**config.mk**
```make
export PLATFORM = asap7
export DESIGN_NAME = marker_overlay
export DESIGN_NICKNAME = d
export VERILOG_FILES = /design/src/rtl/marker_overlay.sv
export SDC_FILE = /design/constraint.sdc
export NUM_CORES = 1
export LEC_CHECK = 0
export BUFFER_PORTS_ARGS = -buffer_cell BUFx2_ASAP7_75t_R
export CORE_ASPECT_RATIO = 0.5
export CORE_UTILIZATION = 55
export CORNER = TC
export CTS_CLUSTER_DIAMETER = 15
export CTS_CLUSTER_SIZE = 10
export DETAILED_ROUTE_END_ITERATION = 10
export GPL_TIMING_DRIVEN = 0
export HOLD_SLACK_MARGIN = 10.0
export PLACE_DENSITY_LB_ADDON = 0.1
export SYNTH_ARGS = -nofsm -noshare
export SYNTH_HDL_FRONTEND = slang
export SYNTH_SLANG_ARGS = --single-unit
```
**constraint.sdc**
```tcl
# times in ps, capacitances in fF
create_clock -name clk -period 1280 [get_ports clk]
set_input_delay 0 -clock clk [delete_from_list [all_inputs] [get_ports clk]]
set_output_delay 0 -clock clk [all_outputs]
set_load 2 [all_outputs]
```
**src/rtl/marker_overlay.sv**
```systemverilog
// Draws a square outline marker centred on the tracked position onto an RGB pixel stream.
// The marker position is latched at start of frame, so a frame is never drawn with two positions.
module marker_overlay #(
  parameter int INPUT_WIDTH = 11,
  parameter int COLOR_WIDTH = 10,
  parameter int H_ACTIVE    = 640,
  parameter int V_ACTIVE    = 480,
  parameter int BOX_HALF    = 8,
  parameter int LINE_W      = 2,
  parameter logic [COLOR_WIDTH-1:0] MARK_R = '1,
  parameter logic [COLOR_WIDTH-1:0] MARK_G = '0,
  parameter logic [COLOR_WIDTH-1:0] MARK_B = '0
) (
  input  logic                   clk,
  input  logic                   reset,
  input  logic [26:0]            x_position,
  input  logic [26:0]            y_position,
  input  logic                   valid_position,
  input  logic                   enable,
  input  logic                   sof,
  input  logic                   pixel_valid,
  input  logic [COLOR_WIDTH-1:0] red_in,
  input  logic [COLOR_WIDTH-1:0] green_in,
  input  logic [COLOR_WIDTH-1:0] blue_in,
  output logic                   pixel_valid_out,
  output logic [COLOR_WIDTH-1:0] red_out,
  output logic [COLOR_WIDTH-1:0] green_out,
  output logic [COLOR_WIDTH-1:0] blue_out,
  output logic                   marker_active
);
  localparam int W  = INPUT_WIDTH;
  localparam int CW = COLOR_WIDTH;
  localparam logic [W-1:0]  H_MAX   = W'(H_ACTIVE - 1);
  localparam logic [W-1:0]  V_MAX   = W'(V_ACTIVE - 1);
  localparam logic [26:0]   H_MAX_P = 27'(H_ACTIVE - 1);
  localparam logic [26:0]   V_MAX_P = 27'(V_ACTIVE - 1);
  localparam logic [W:0]    HALF    = (W+1)'(BOX_HALF);
  localparam logic [W:0]    INNER   = (W+1)'(BOX_HALF - LINE_W);

  logic [W-1:0]  x_cnt_q, x_cnt_d, y_cnt_q, y_cnt_d;
  logic [W-1:0]  pend_x_q, pend_x_d, pend_y_q, pend_y_d;
  logic [W-1:0]  act_x_q, act_x_d, act_y_q, act_y_d;
  logic          have_pending_q, have_pending_d;
  logic          marker_active_q, marker_active_d;
  logic          s1_valid_q, s1_valid_d, s1_draw_q, s1_draw_d;
  logic [CW-1:0] s1_r_q, s1_r_d, s1_g_q, s1_g_d, s1_b_q, s1_b_d;
  logic [W:0]    s1_dx_q, s1_dx_d, s1_dy_q, s1_dy_d;
  logic          out_valid_q, out_valid_d;
  logic [CW-1:0] out_r_q, out_r_d, out_g_q, out_g_d, out_b_q, out_b_d;

  logic          sof_pix, hit;
  logic [W-1:0]  cur_x, cur_y, eff_ax, eff_ay;
  logic [W:0]    diff_x, diff_y;

  assign sof_pix = sof & pixel_valid;

  // Front end: raster position, position capture and frame-boundary apply.
  always_comb begin
    cur_x           = sof_pix ? '0 : x_cnt_q;
    cur_y           = sof_pix ? '0 : y_cnt_q;
    x_cnt_d         = x_cnt_q;
    y_cnt_d         = y_cnt_q;
    pend_x_d        = pend_x_q;
    pend_y_d        = pend_y_q;
    have_pending_d  = have_pending_q;
    act_x_d         = act_x_q;
    act_y_d         = act_y_q;
    marker_active_d = marker_active_q;
    if (pixel_valid) begin
      if (cur_x == H_MAX) begin
        x_cnt_d = '0;
        y_cnt_d = (cur_y == V_MAX) ? '0 : cur_y + 1'b1;
      end else begin
        x_cnt_d = cur_x + 1'b1;
        y_cnt_d = cur_y;
      end
    end
    if (valid_position) begin
      pend_x_d       = (x_position > H_MAX_P) ? H_MAX : x_position[W-1:0];
      pend_y_d       = (y_position > V_MAX_P) ? V_MAX : y_position[W-1:0];
      have_pending_d = 1'b1;
    end
    if (sof_pix) begin
      act_x_d         = pend_x_q;
      act_y_d         = pend_y_q;
      marker_active_d = have_pending_q;
    end
    // The sof pixel itself already belongs to the frame using the newly applied position.
    eff_ax = sof_pix ? pend_x_q : act_x_q;
    eff_ay = sof_pix ? pend_y_q : act_y_q;
    diff_x = {1'b0, cur_x} - {1'b0, eff_ax};
    diff_y = {1'b0, cur_y} - {1'b0, eff_ay};
    s1_dx_d    = diff_x[W] ? (~diff_x + 1'b1) : diff_x;
    s1_dy_d    = diff_y[W] ? (~diff_y + 1'b1) : diff_y;
    s1_draw_d  = (sof_pix ? have_pending_q : marker_active_q) & enable;
    s1_valid_d = pixel_valid;
    s1_r_d     = red_in;
    s1_g_d     = green_in;
    s1_b_d     = blue_in;
  end

  always_comb begin
    hit = s1_draw_q && (s1_dx_q <= HALF) && (s1_dy_q <= HALF) &&
          ((s1_dx_q > INNER) || (s1_dy_q > INNER));
    out_valid_d = s1_valid_q;
    out_r_d     = hit ? MARK_R : s1_r_q;
    out_g_d     = hit ? MARK_G : s1_g_q;
    out_b_d     = hit ? MARK_B : s1_b_q;
  end

  always_ff @(posedge clk) begin
    if (reset) begin
      x_cnt_q         <= '0;
      y_cnt_q         <= '0;
      pend_x_q        <= '0;
      pend_y_q        <= '0;
      act_x_q         <= '0;
      act_y_q         <= '0;
      have_pending_q  <= 1'b0;
      marker_active_q <= 1'b0;
      s1_valid_q      <= 1'b0;
      s1_draw_q       <= 1'b0;
      s1_r_q          <= '0;
      s1_g_q          <= '0;
      s1_b_q          <= '0;
      s1_dx_q         <= '0;
      s1_dy_q         <= '0;
      out_valid_q     <= 1'b0;
      out_r_q         <= '0;
      out_g_q         <= '0;
      out_b_q         <= '0;
    end else begin
      x_cnt_q         <= x_cnt_d;
      y_cnt_q         <= y_cnt_d;
      pend_x_q        <= pend_x_d;
      pend_y_q        <= pend_y_d;
      act_x_q         <= act_x_d;
      act_y_q         <= act_y_d;
      have_pending_q  <= have_pending_d;
      marker_active_q <= marker_active_d;
      s1_valid_q      <= s1_valid_d;
      s1_draw_q       <= s1_draw_d;
      s1_r_q          <= s1_r_d;
      s1_g_q          <= s1_g_d;
      s1_b_q          <= s1_b_d;
      s1_dx_q         <= s1_dx_d;
      s1_dy_q         <= s1_dy_d;
      out_valid_q     <= out_valid_d;
      out_r_q         <= out_r_d;
      out_g_q         <= out_g_d;
      out_b_q         <= out_b_d;
    end
  end

  assign pixel_valid_out = out_valid_q;
  assign red_out         = out_r_q;
  assign green_out       = out_g_q;
  assign blue_out        = out_b_q;
  assign marker_active   = marker_active_q;
endmodule

```
==> results.py, run 1 <==
metrics = {
    "critical_path": {
        "crit_arrival_ps": 570,
        "path_class": "reg -> reg",
        "worstPathMaxFanout": 10,
        "critPathCaptureType": "register",
        "required_ps": 1352,
        "startpoint_type": "register",
    },
    "pwr": {
        "power_mw": 0.363,
        "power_leakage_nw": 131,
        "power_switching_mw": 0.0985,
        "seqPwrFrac": 0.428,
        "powerDensity_nw_per_um2": 2550,
        "vdd_drop_max_mv": 0.985,
        "pwr-share-comb": 0.197,
        "p_int_mw": 0.264,
        "switching_share": 0.271,
        "p_clk_frac": 0.375,
    },
    "clock_network": {
        "postCtsSetupRepairBufs": 0,
        "cts_tree": "built",
        "cts_resized": 0,
        "cts.sinks": 152,
        "cts_buffers": 17,
        "clk_pin_slew_ps": 17,
        "cts_buffer_depth": 2,
        "htreeDepth": 4,
        "clock_latency_ps": 85,
        "ctsRootBufferMaster": "BUFx4",
    },
    "timing": {
        "rsz0062_at_grt": "no",
        "period_share": 0.389,
        "final.setup_skew_ps": 6.06,
        "drv_slew": 0,
        "period_needed_ps": 498,
        "worstMarginPinSlew_ps": 82.7,
        "setup_violations": 0,
        "setup_tns_ps": 0,
        "slew_headroom": 0.742,
        "final_hold_viol_count": 0,
        "finalWorstSetupSlack_ps": 782,
        "timing.fmax_mhz": 2010,
    },
    "global_route": {
        "grt_max_degree": 17,
        "track_usage": 0.123,
        "gr-total-overflow": 0,
        "grt_pass1_vias": 8157,
        "grt_pass1_wl_um": 4030,
    },
    "routing": {
        "wl_um": 2670,
        "dr.pass1.iters": 4,
        "wire_per_inst_um": 2.08,
        "vias_per_cell": 6.91,
        "drc_errors": 0,
        "dr_total_vias": 8849,
        "first_iter_violations": 180,
        "ant_nets": 0,
    },
    "synth": {
        "synth_cells": 797,
        "syn_area_per_cell_sq_um": 0.134,
        "ys_seq_area_frac": 0.416,
        "synth_xor_area_frac": 0.0693,
        "synth_comb_area_leader": "simple AND/OR/NAND/NOR gates",
        "ys_types": 32,
        "synth-compound-area-share": 0.199,
        "syn-cell-area_sq_um": 106,
        "synthAdderAreaFrac": 0.00616,
        "synth-seq-cells": 152,
        "ys_warn_count": 1,
        "synth-simple-area-share": 0.246,
    },
    "final_layout": {
        "final_nets": 1286,
        "utilization": 0.747,
        "layout-drive-gt1-share": 0.548,
        "diodes": 0,
        "fillers": 845,
        "areaGrowthSynthToFinish_pct": 33.7,
        "fin_area_sq_um": 142,
    },
    "placement": {
        "port_buffers": 119,
        "pre_cts_slack_ps": 813,
        "hpwl_um": 1710,
        "postPlaceCellArea_sq_um": 117,
        "gp_congestion": 0.596,
    },
    "floorplanning": {
        "initial_core_util": 0.559,
        "core_sq_um": 191,
        "die_w_um": 21.7,
        "io_pins": 122,
        "rows": 36,
        "die_y_um": 11.8,
        "die_area_sq_um": 257,
    },
    "flow_run": {
        "maxCapViolations": 0,
    },
    "run_status": {
        "run_status": "finished clean",
    },
    "worst_hold_path": {
        "hp-class": "in -> reg",
    },
}
==> worst max-delay path, stage by stage (launching register included) <==
cell and delay (ps):
DFFHQNx1 79, INVx1 38, OA211x2 43, OA21x2 26, OA21x2 25, OA211x2 40, OR3x1 31, OA211x2 38
OR2x2 24, BUFx2 29, BUFx3 37, AO21x1 27, BUFx2 19, NAND2x1 11, BUFx2 18
==> placed cells by master, fill, tap and decap left out, types with 13 or more instances in the layout <==
cell type / Yosys / routed
AND2x2: 78 / 78
BUFx2: 39 / 419
AOI21x1: 16 / 16
DFFHQNx1: 152 / 152
OR3x1: 41 / 41
INVx1: 80 / 80
OA211x2: 41 / 41
OAI21x1: 20 / 20
AO21x1: 42 / 42
OR5x1: 13 / 13
AND4x1: 13 / 13
AND3x1: 59 / 59
NAND2x1: 20 / 20
BUFx10: 0 / 17
NOR2x1: 38 / 38
AOI211x1: 19 / 19
XNOR2x2: 42 / 42
OA21x2: 26 / 26
==> kinds of logic (layout without fill, tap and decap cells) <==
group,count (synthesis),after routing
fa+ha+maj,5,5
simple gates,289,289
xor+xnor,46,46
other cells,1,2
buf+inv,122,533
compound gates,182,182
flops,152,152
==> routing by layer <==
| layer | global-route usage | vias to the layer above | wire (um) |
|---|---|---|---|
| M1 | - | 3546 | - |
| M2 | 0.283 | 4702 | 1080 |
| M3 | 0.247 | 550 | 1240 |
| M4 | 0.0441 | 51 | 290 |
| M5 | 0.0268 | 0 | 54 |
| M6 | 0 | 0 | 0 |
| M7 | 0 | - | 0 |
==> through the flow <==
stage	std cells	hold WS (ps)
final	1281	11.3
after global routing	1281	10.7
after CTS	1226	-18.4
after detailed placement	989	22.7
after global placement	989	22.7
after floorplan	798	6.05
==> Yosys cell counts <==
library cell    n  share of area
AND3x2          1        0.00096
BUFx2          39          0.027
AO21x1         42          0.035
INVx1          80          0.033
OR2x2          11         0.0090
AND3x1         59          0.048
AND4x1         13          0.012
OA211x2        41          0.045
NOR2x1         38          0.031
OA21x2         26          0.025
MAJx2           5         0.0062
OAI22x1         6         0.0082
AOI21x1        16          0.018
OA31x2          1         0.0021
AO31x2          1         0.0022
AO32x1          7         0.0077
OR4x1          10         0.0096
XOR2x2          4         0.0060
DFFHQNx1      152           0.42
AND5x1          4         0.0044
OR5x1          13          0.014
NOR3x1          1         0.0015
AOI211x1       19          0.031
TIELOx1         1        0.00041
AND2x2         78          0.064
BUFx6f          1         0.0014
BUFx3           2         0.0016
XNOR2x2        42          0.063
OAI21x1        20          0.022
NAND2x1        20          0.016
AO22x1          3         0.0037
OR3x1          41          0.034
==> power groups by stage <==
stage	logic (mW)	clock network (mW)	registers (mW)
after floorplan	0.0460	0	0.159
after global placement	0.0569	0	0.159
after detailed placement	0.0574	0	0.160
after CTS	0.0678	0.137	0.155
after global routing	0.0748	0.141	0.155
final	0.0716	0.136	0.155
==> repair_timing <==
action / CTS / global route
endpoints found under the hold margin: 110 / 32
hold buffers: 205 / 55
endpoints found under the setup margin: 0 / 0
==> final timing paths <==
check | startpoint | endpoint | slack, ps | cells past startpoint
max | y_cnt_q[0] | s1_dy_q[1] | 782 | 14
min | x_position[11] | pend_x_q[0] | 11 | 5
max reg2reg | y_cnt_q[0] | s1_dy_q[1] | 782 | 14
min reg2reg | s1_r_q[1] | red_out[1] | 45 | 1
==> area by class of cell <==
class,count,area (sq um),share of cell area
inverters,80,3.50,0.0246
well taps,72,2.10,0.0148
clock buffers,21,4.20,0.0295
plain buffers,42,3.16,0.0222
flip-flops and latches,152,44.3,0.312
repair buffers,379,27.6,0.194
tie cells,2,0.0875,0.000615
multi-input cells,522,55.4,0.389
clock inverters,11,1.85,0.0130
==> registers in the layout (all words and copies together), names as in the netlist <==
name             cells
s1_b_q              10
y_cnt_q             11
pend_y_q             9
s1_g_q              10
marker_active        1
s1_draw_q            1
s1_dy_q             12
out_valid_d          1
pend_x_q            10
green_out           10
x_cnt_q             11
pixel_valid_out      1
s1_r_q              10
blue_out            10
red_out             10
act_y_q             11
have_pending_q       1
s1_dx_q             12
act_x_q             11
No activity file was read; power rests on OpenSTA's default activity.
==> inputs of run 2 (changes only) <==
--- a/config.mk
+++ b/config.mk
@@ -7,7 +7,7 @@
 export LEC_CHECK = 0
 export BUFFER_PORTS_ARGS = -buffer_cell BUFx2_ASAP7_75t_R
 export CORE_ASPECT_RATIO = 0.5
-export CORE_UTILIZATION = 55
+export CORE_UTILIZATION = 52
 export CORNER = TC
 export CTS_CLUSTER_DIAMETER = 15
 export CTS_CLUSTER_SIZE = 10
==> constraint.sdc (replaced) <==
# times in ps, capacitances in fF
create_clock -name clk -period 402 [get_ports clk]
set_input_delay 0 -clock clk [delete_from_list [all_inputs] [get_ports clk]]
set_output_delay 0 -clock clk [all_outputs]
set_load 2 [all_outputs]
==> results.py, run 2 (synthesis results as in run 1) <==
metrics = {
    "timing": {
        "final.setup_skew_ps": 6.42,
        "worstMarginPinSlew_ps": 90.5,
        "final_hold_viol_count": 0,
        "period_share": 1.04,
        "period_needed_ps": 417,
        "slew_headroom": 0.717,
        "timing.fmax_mhz": 2400,
        "setup_tns_ps": -101,
        "rsz0062_at_grt": "yes",
        "drv_slew": 0,
        "finalWorstSetupSlack_ps": -15.1,
        "setup_violations": 12,
        "holdWs_ps": 14.8,
    },
    "floorplanning": {
        "die_area_sq_um": 269,
        "initial_core_util": 0.528,
        "die_w_um": 22.2,
        "die_y_um": 12.1,
        "core_sq_um": 202,
        "rows": 37,
        "io_pins": 122,
    },
    "clock_network": {
        "htreeDepth": 4,
        "clock_latency_ps": 87,
        "cts_buffer_depth": 2,
        "cts.sinks": 152,
        "cts_tree": "built",
        "ctsRootBufferMaster": "BUFx4",
        "clk_pin_slew_ps": 16,
        "cts_buffers": 17,
    },
    "routing": {
        "drc_errors": 0,
        "dr_total_vias": 9137,
        "wl_um": 2760,
        "ant_nets": 0,
        "wire_per_inst_um": 2.08,
        "first_iter_violations": 129,
        "dr.pass1.iters": 3,
        "vias_per_cell": 6.89,
    },
    "placement": {
        "pre_cts_slack_ps": -47.8,
        "hpwl_um": 1740,
        "dp_cells": 991,
        "gp_congestion": 0.594,
        "port_buffers": 119,
    },
    "global_route": {
        "grt_pass1_vias": 8191,
        "grt_pass1_wl_um": 4030,
        "grt_max_degree": 17,
        "gr-total-overflow": 0,
        "track_usage": 0.117,
    },
    "critical_path": {
        "path_class": "reg -> reg",
        "worstPathMaxFanout": 8,
        "startpoint_type": "register",
        "required_ps": 474,
        "crit_arrival_ps": 489,
        "critPathCaptureType": "register",
    },
    "final_layout": {
        "layout_common_cells": "BUFx2 (424), DFFHQNx1 (151), INVx1 (79)",
        "final_common_cell": "BUFx2",
        "final_cells": 1327,
        "top_regs": "s1_dx_q (12), s1_dy_q (12)",
        "areaGrowthSynthToFinish_pct": 38.6,
        "utilization": 0.731,
        "layout-drive-gt1-share": 0.571,
        "final_nets": 1330,
        "diodes": 0,
        "fillers": 974,
    },
    "run_status": {
        "violations": "setup timing",
        "run_status": "finished with violations",
    },
    "flow_run": {
        "maxCapViolations": 0,
    },
    "pwr": {
        "power_leakage_nw": 141,
        "vdd_drop_max_mv": 5.13,
        "powerDensity_nw_per_um2": 8200,
    },
    "worst_hold_path": {
        "hp-class": "in -> reg",
    },
}
## run 2: cell types whose count changed in the layout (fill, tap and decap cells not counted), moves of 2 or more
cell	change
AND3x1	-2
AO21x1	-3
INVx5	-2
BUFx24	+2
BUFx3	+35
BUFx12f	+3
BUFx6f	+2
AO21x2	+3
BUFx2	+5
INVx6	+2
## run 2: through the flow
stage / instance area [sq um] / power (mW)
6_report: 148 / 1.21
5_1_grt: 148 / 1.24
4_1_cts: 143 / 1.19
3_5_place_dp: 118 / 0.692
3_3_place_gp: 118 / 0.690
2_1_floorplan: 107 / 0.654
## run 2: report_power, final
| group | internal [mW] | switching, mW |
|---|---|---|
| logic | 0.141 | 0.104 |
| clock network | 0.270 | 0.202 |
| registers | 0.478 | 0.0149 |
## run 2: worst paths after layout
path | slack [ps] | end | from | cells after the start
setup / recovery | -15 | s1_dx_q[6] | x_cnt_q[1] | 11
setup reg to reg | -15 | s1_dx_q[6] | x_cnt_q[1] | 11
hold reg to reg | 44 | pixel_valid_out | out_valid_d | 1
hold / removal | 15 | pend_x_q[4] | x_position[4] | 6
## run 2: layer usage
layer	GRT usage	routed length, um
M6	0	0
M4	0.0454	312
M3	0.221	1280
M7	0	0
M2	0.274	1090
M5	0.0313	75
## run 2: area by class of cell
class	instances	area, sq um	area share
inverters	80	3.51	0.0238
multi-input cells	522	55.8	0.378
tie cells	2	0.0875	0.000593
clock inverters	10	1.56	0.0106
well taps	74	2.16	0.0146
repair buffers	425	31.8	0.215
plain buffers	40	3.46	0.0234
clock buffers	22	4.83	0.0327
flip-flops and latches	152	44.3	0.300
## run 2: what timing repair did
action,4_1_cts,5_1_grt
hold buffers,213,55
gates cloned,1,0
gates resized for setup,10,7
pin swaps,22,27
setup buffers,31,6
setup endpoints to repair,25,24
hold endpoints to repair,119,28
## run 2: worst max-delay path: stages (launching register included)
cell and delay, ps:
DFFHQNx1 61, BUFx3 25, XNOR2x2 35, OA211x2 40, OA211x2 36, OR4x1 40, AND5x1 26, OR4x1 40
BUFx6f 25, AO21x1 24, XOR2x2 33, AND2x2 19
==> inputs of run 3 (changes only) <==
--- a/config.mk
+++ b/config.mk
@@ -6,7 +6,7 @@
 export NUM_CORES = 1
 export LEC_CHECK = 0
 export BUFFER_PORTS_ARGS = -buffer_cell BUFx2_ASAP7_75t_R
-export CORE_ASPECT_RATIO = 0.5
+export CORE_ASPECT_RATIO = 1.5
 export CORE_UTILIZATION = 52
 export CORNER = TC
 export CTS_CLUSTER_DIAMETER = 15
@@ -18,3 +18,4 @@
 export SYNTH_ARGS = -nofsm -noshare
 export SYNTH_HDL_FRONTEND = slang
 export SYNTH_SLANG_ARGS = --single-unit
+export TNS_END_PERCENT = 20
==> results.py, run 3 (synthesis results as in run 1) <==
metrics = {
    "pwr": {
        "seqPwrFrac": 0.418,
        "pwr-share-comb": 0.199,
        "power_switching_mw": 0.291,
        "powerDensity_nw_per_um2": 8050,
        "switching_share": 0.246,
        "power_mw": 1.18,
        "vdd_drop_max_mv": 3.53,
        "p_clk_frac": 0.384,
        "power_leakage_nw": 138,
        "p_int_mw": 0.891,
    },
    "global_route": {
        "grt_max_degree": 17,
        "grt_pass1_wl_um": 3890,
        "track_usage": 0.113,
        "grt_pass1_vias": 8343,
        "gr-total-overflow": 0,
    },
    "final_layout": {
        "fin_area_sq_um": 147,
        "utilization": 0.732,
        "seq_area_sq_um": 44.3,
        "multiInputGateArea_sq_um": 56.0,
        "layout-drive-gt1-share": 0.563,
        "layout_common_cells": "BUFx2 (417), DFFHQNx1 (151), INVx1 (79)",
        "final_common_cell": "BUFx2",
        "final_nets": 1308,
        "diodes": 0,
        "top_regs": "s1_dx_q (12), s1_dy_q (12)",
        "fillers": 946,
        "areaGrowthSynthToFinish_pct": 38.0,
    },
    "critical_path": {
        "slowest_stage": "OR5x1",
        "required_ps": 481,
        "crit_arrival_ps": 516,
        "ff2ff_setup_slack_ps": -35,
        "rr_startpoint": "x_cnt_q[1]",
        "r2r-end": "y_cnt_q[6]",
        "cpMostUsedCell": "OR5x1",
        "worstPathMaxFanout": 4,
        "startpoint_type": "register",
        "max_stage_delay_ps": 56,
        "critical_path.cell_chain": "BUFx3 > OR3x1 > OR5x1 > OR5x1 > OR5x1 > OR5x1 > NAND2x1 > NOR2x1 > OA21x2 > OR3x1 > AND3x2",
        "path_class": "reg -> reg",
        "critPathCaptureType": "register",
        "ff2ff_path_depth": 11,
    },
    "timing": {
        "drv_slew": 0,
        "final.setup_skew_ps": 6.09,
        "period_share": 1.09,
        "period_needed_ps": 437,
        "setup_violations": 25,
        "slew_headroom": 0.732,
        "worstMarginPinSlew_ps": 85.7,
        "finalWorstSetupSlack_ps": -34.9,
        "rsz0062_at_grt": "yes",
        "setup_tns_ps": -261,
        "timing.fmax_mhz": 2290,
        "final_hold_viol_count": 0,
    },
    "placement": {
        "postPlaceCellArea_sq_um": 119,
        "hpwl_um": 1720,
        "gp_congestion": 0.573,
        "pre_cts_slack_ps": -51.9,
        "port_buffers": 119,
    },
    "floorplanning": {
        "core_sq_um": 201,
        "io_pins": 122,
        "die_y_um": 19.5,
        "die_w_um": 13.7,
        "die_area_sq_um": 267,
        "rows": 64,
        "initial_core_util": 0.531,
    },
    "routing": {
        "wl_um": 2580,
        "dr.pass1.iters": 4,
        "first_iter_violations": 99,
        "wire_per_inst_um": 1.89,
        "m2_length_um": 868,
        "drc_errors": 0,
        "wl_m4_um": 173,
        "dr_wl_m3_um": 1480,
        "ant_nets": 0,
        "vias_per_cell": 6.46,
        "dr_total_vias": 8782,
    },
    "worst_hold_path": {
        "hold_depth": 7,
        "min_from": "reset",
        "hp-class": "in -> reg",
        "hold_end": "s1_dy_q[1]",
    },
    "clock_network": {
        "clock_latency_ps": 86,
        "clk_pin_slew_ps": 16,
        "cts.sinks": 152,
        "ctsRootBufferMaster": "BUFx4",
        "htreeDepth": 4,
        "cts_tree": "built",
        "cts_buffer_depth": 2,
        "cts_buffers": 17,
    },
    "run_status": {
        "run_status": "finished with violations",
        "violations": "setup timing",
    },
    "flow_run": {
        "maxCapViolations": 0,
    },
}
run 3: cell count changes in the layout (fill, tap and decap cells not counted), moves of 2 or more:
cell    previous run  this run
BUFx4f             0         2
BUFx10            16        19
BUFx2            424       417
BUFx3             37        22
INVx5              2         0
INVx6              4         2
run 3: power by group through the flow:
| stage | Sequential, mW | Combinational, mW | Clock (mW) |
|---|---|---|---|
| floorplan | 0.506 | 0.148 | 0 |
| global placement | 0.508 | 0.182 | 0 |
| detailed placement | 0.508 | 0.184 | 0 |
| CTS | 0.494 | 0.221 | 0.456 |
| global route | 0.495 | 0.244 | 0.470 |
| finish | 0.494 | 0.235 | 0.454 |
run 3: area by class of cell:
| cell class | instances | share of cell area |
|---|---|---|
| clock inverters | 5 | 0.00477 |
| plain buffers | 41 | 0.0241 |
| inverters | 80 | 0.0239 |
| well taps | 128 | 0.0254 |
| multi-input cells | 523 | 0.381 |
| repair buffers | 401 | 0.202 |
| clock buffers | 27 | 0.0361 |
| tie cells | 2 | 0.000596 |
| flip-flops and latches | 152 | 0.302 |
run 3: metal layers:
layer,track usage,up-vias,part of all wire
M3,0.274,388,0.58
M4,0.0311,58,0.067
M7,0,-,0
M1,-,3591,-
M5,0.0272,0,0.020
M6,0,0,0
M2,0.207,4745,0.34
run 3: worst max path at each step:
| stage | slack [ps] | end | start |
|---|---|---|---|
| 3_3_place_gp | -50 | s1_dy_q[10] | pixel_valid |
| 3_5_place_dp | -52 | s1_dy_q[10] | pixel_valid |
| 5_1_grt | -37 | y_cnt_q[6] | x_cnt_q[1] |
| 2_1_floorplan | -18 | s1_dy_q[5] | y_cnt_q[1] |
| 4_1_cts | -34 | y_cnt_q[6] | x_cnt_q[1] |
| 6_report | -35 | y_cnt_q[6] | x_cnt_q[1] |
run 3: repair_timing:
action	CTS	global route
endpoints found under the setup margin	25	30
hold buffers	218	42
pin swaps	19	14
resized for setup	8	8
gates cloned	0	2
setup buffers	8	13
endpoints found under the hold margin	107	27
run 3: stage by stage:
stage,std cells,hold WS [ps]
after floorplan,798,6.05
after global placement,1045,22.7
after detailed placement,1045,22.8
after CTS,1303,-16.6
after global routing,1359,10.2
final,1359,11.5
run 3: worst max-delay path, delay by kind of cell, from the launching register on:
| family | cells | cell delay (ps) |
|---|---|---|
| AO/OA/AOI/OAI | 1 | 23 |
| AND/OR/NAND/NOR | 9 | 330 |
| flip-flops | 1 | 49 |
| buffers and inverters | 1 | 24 |
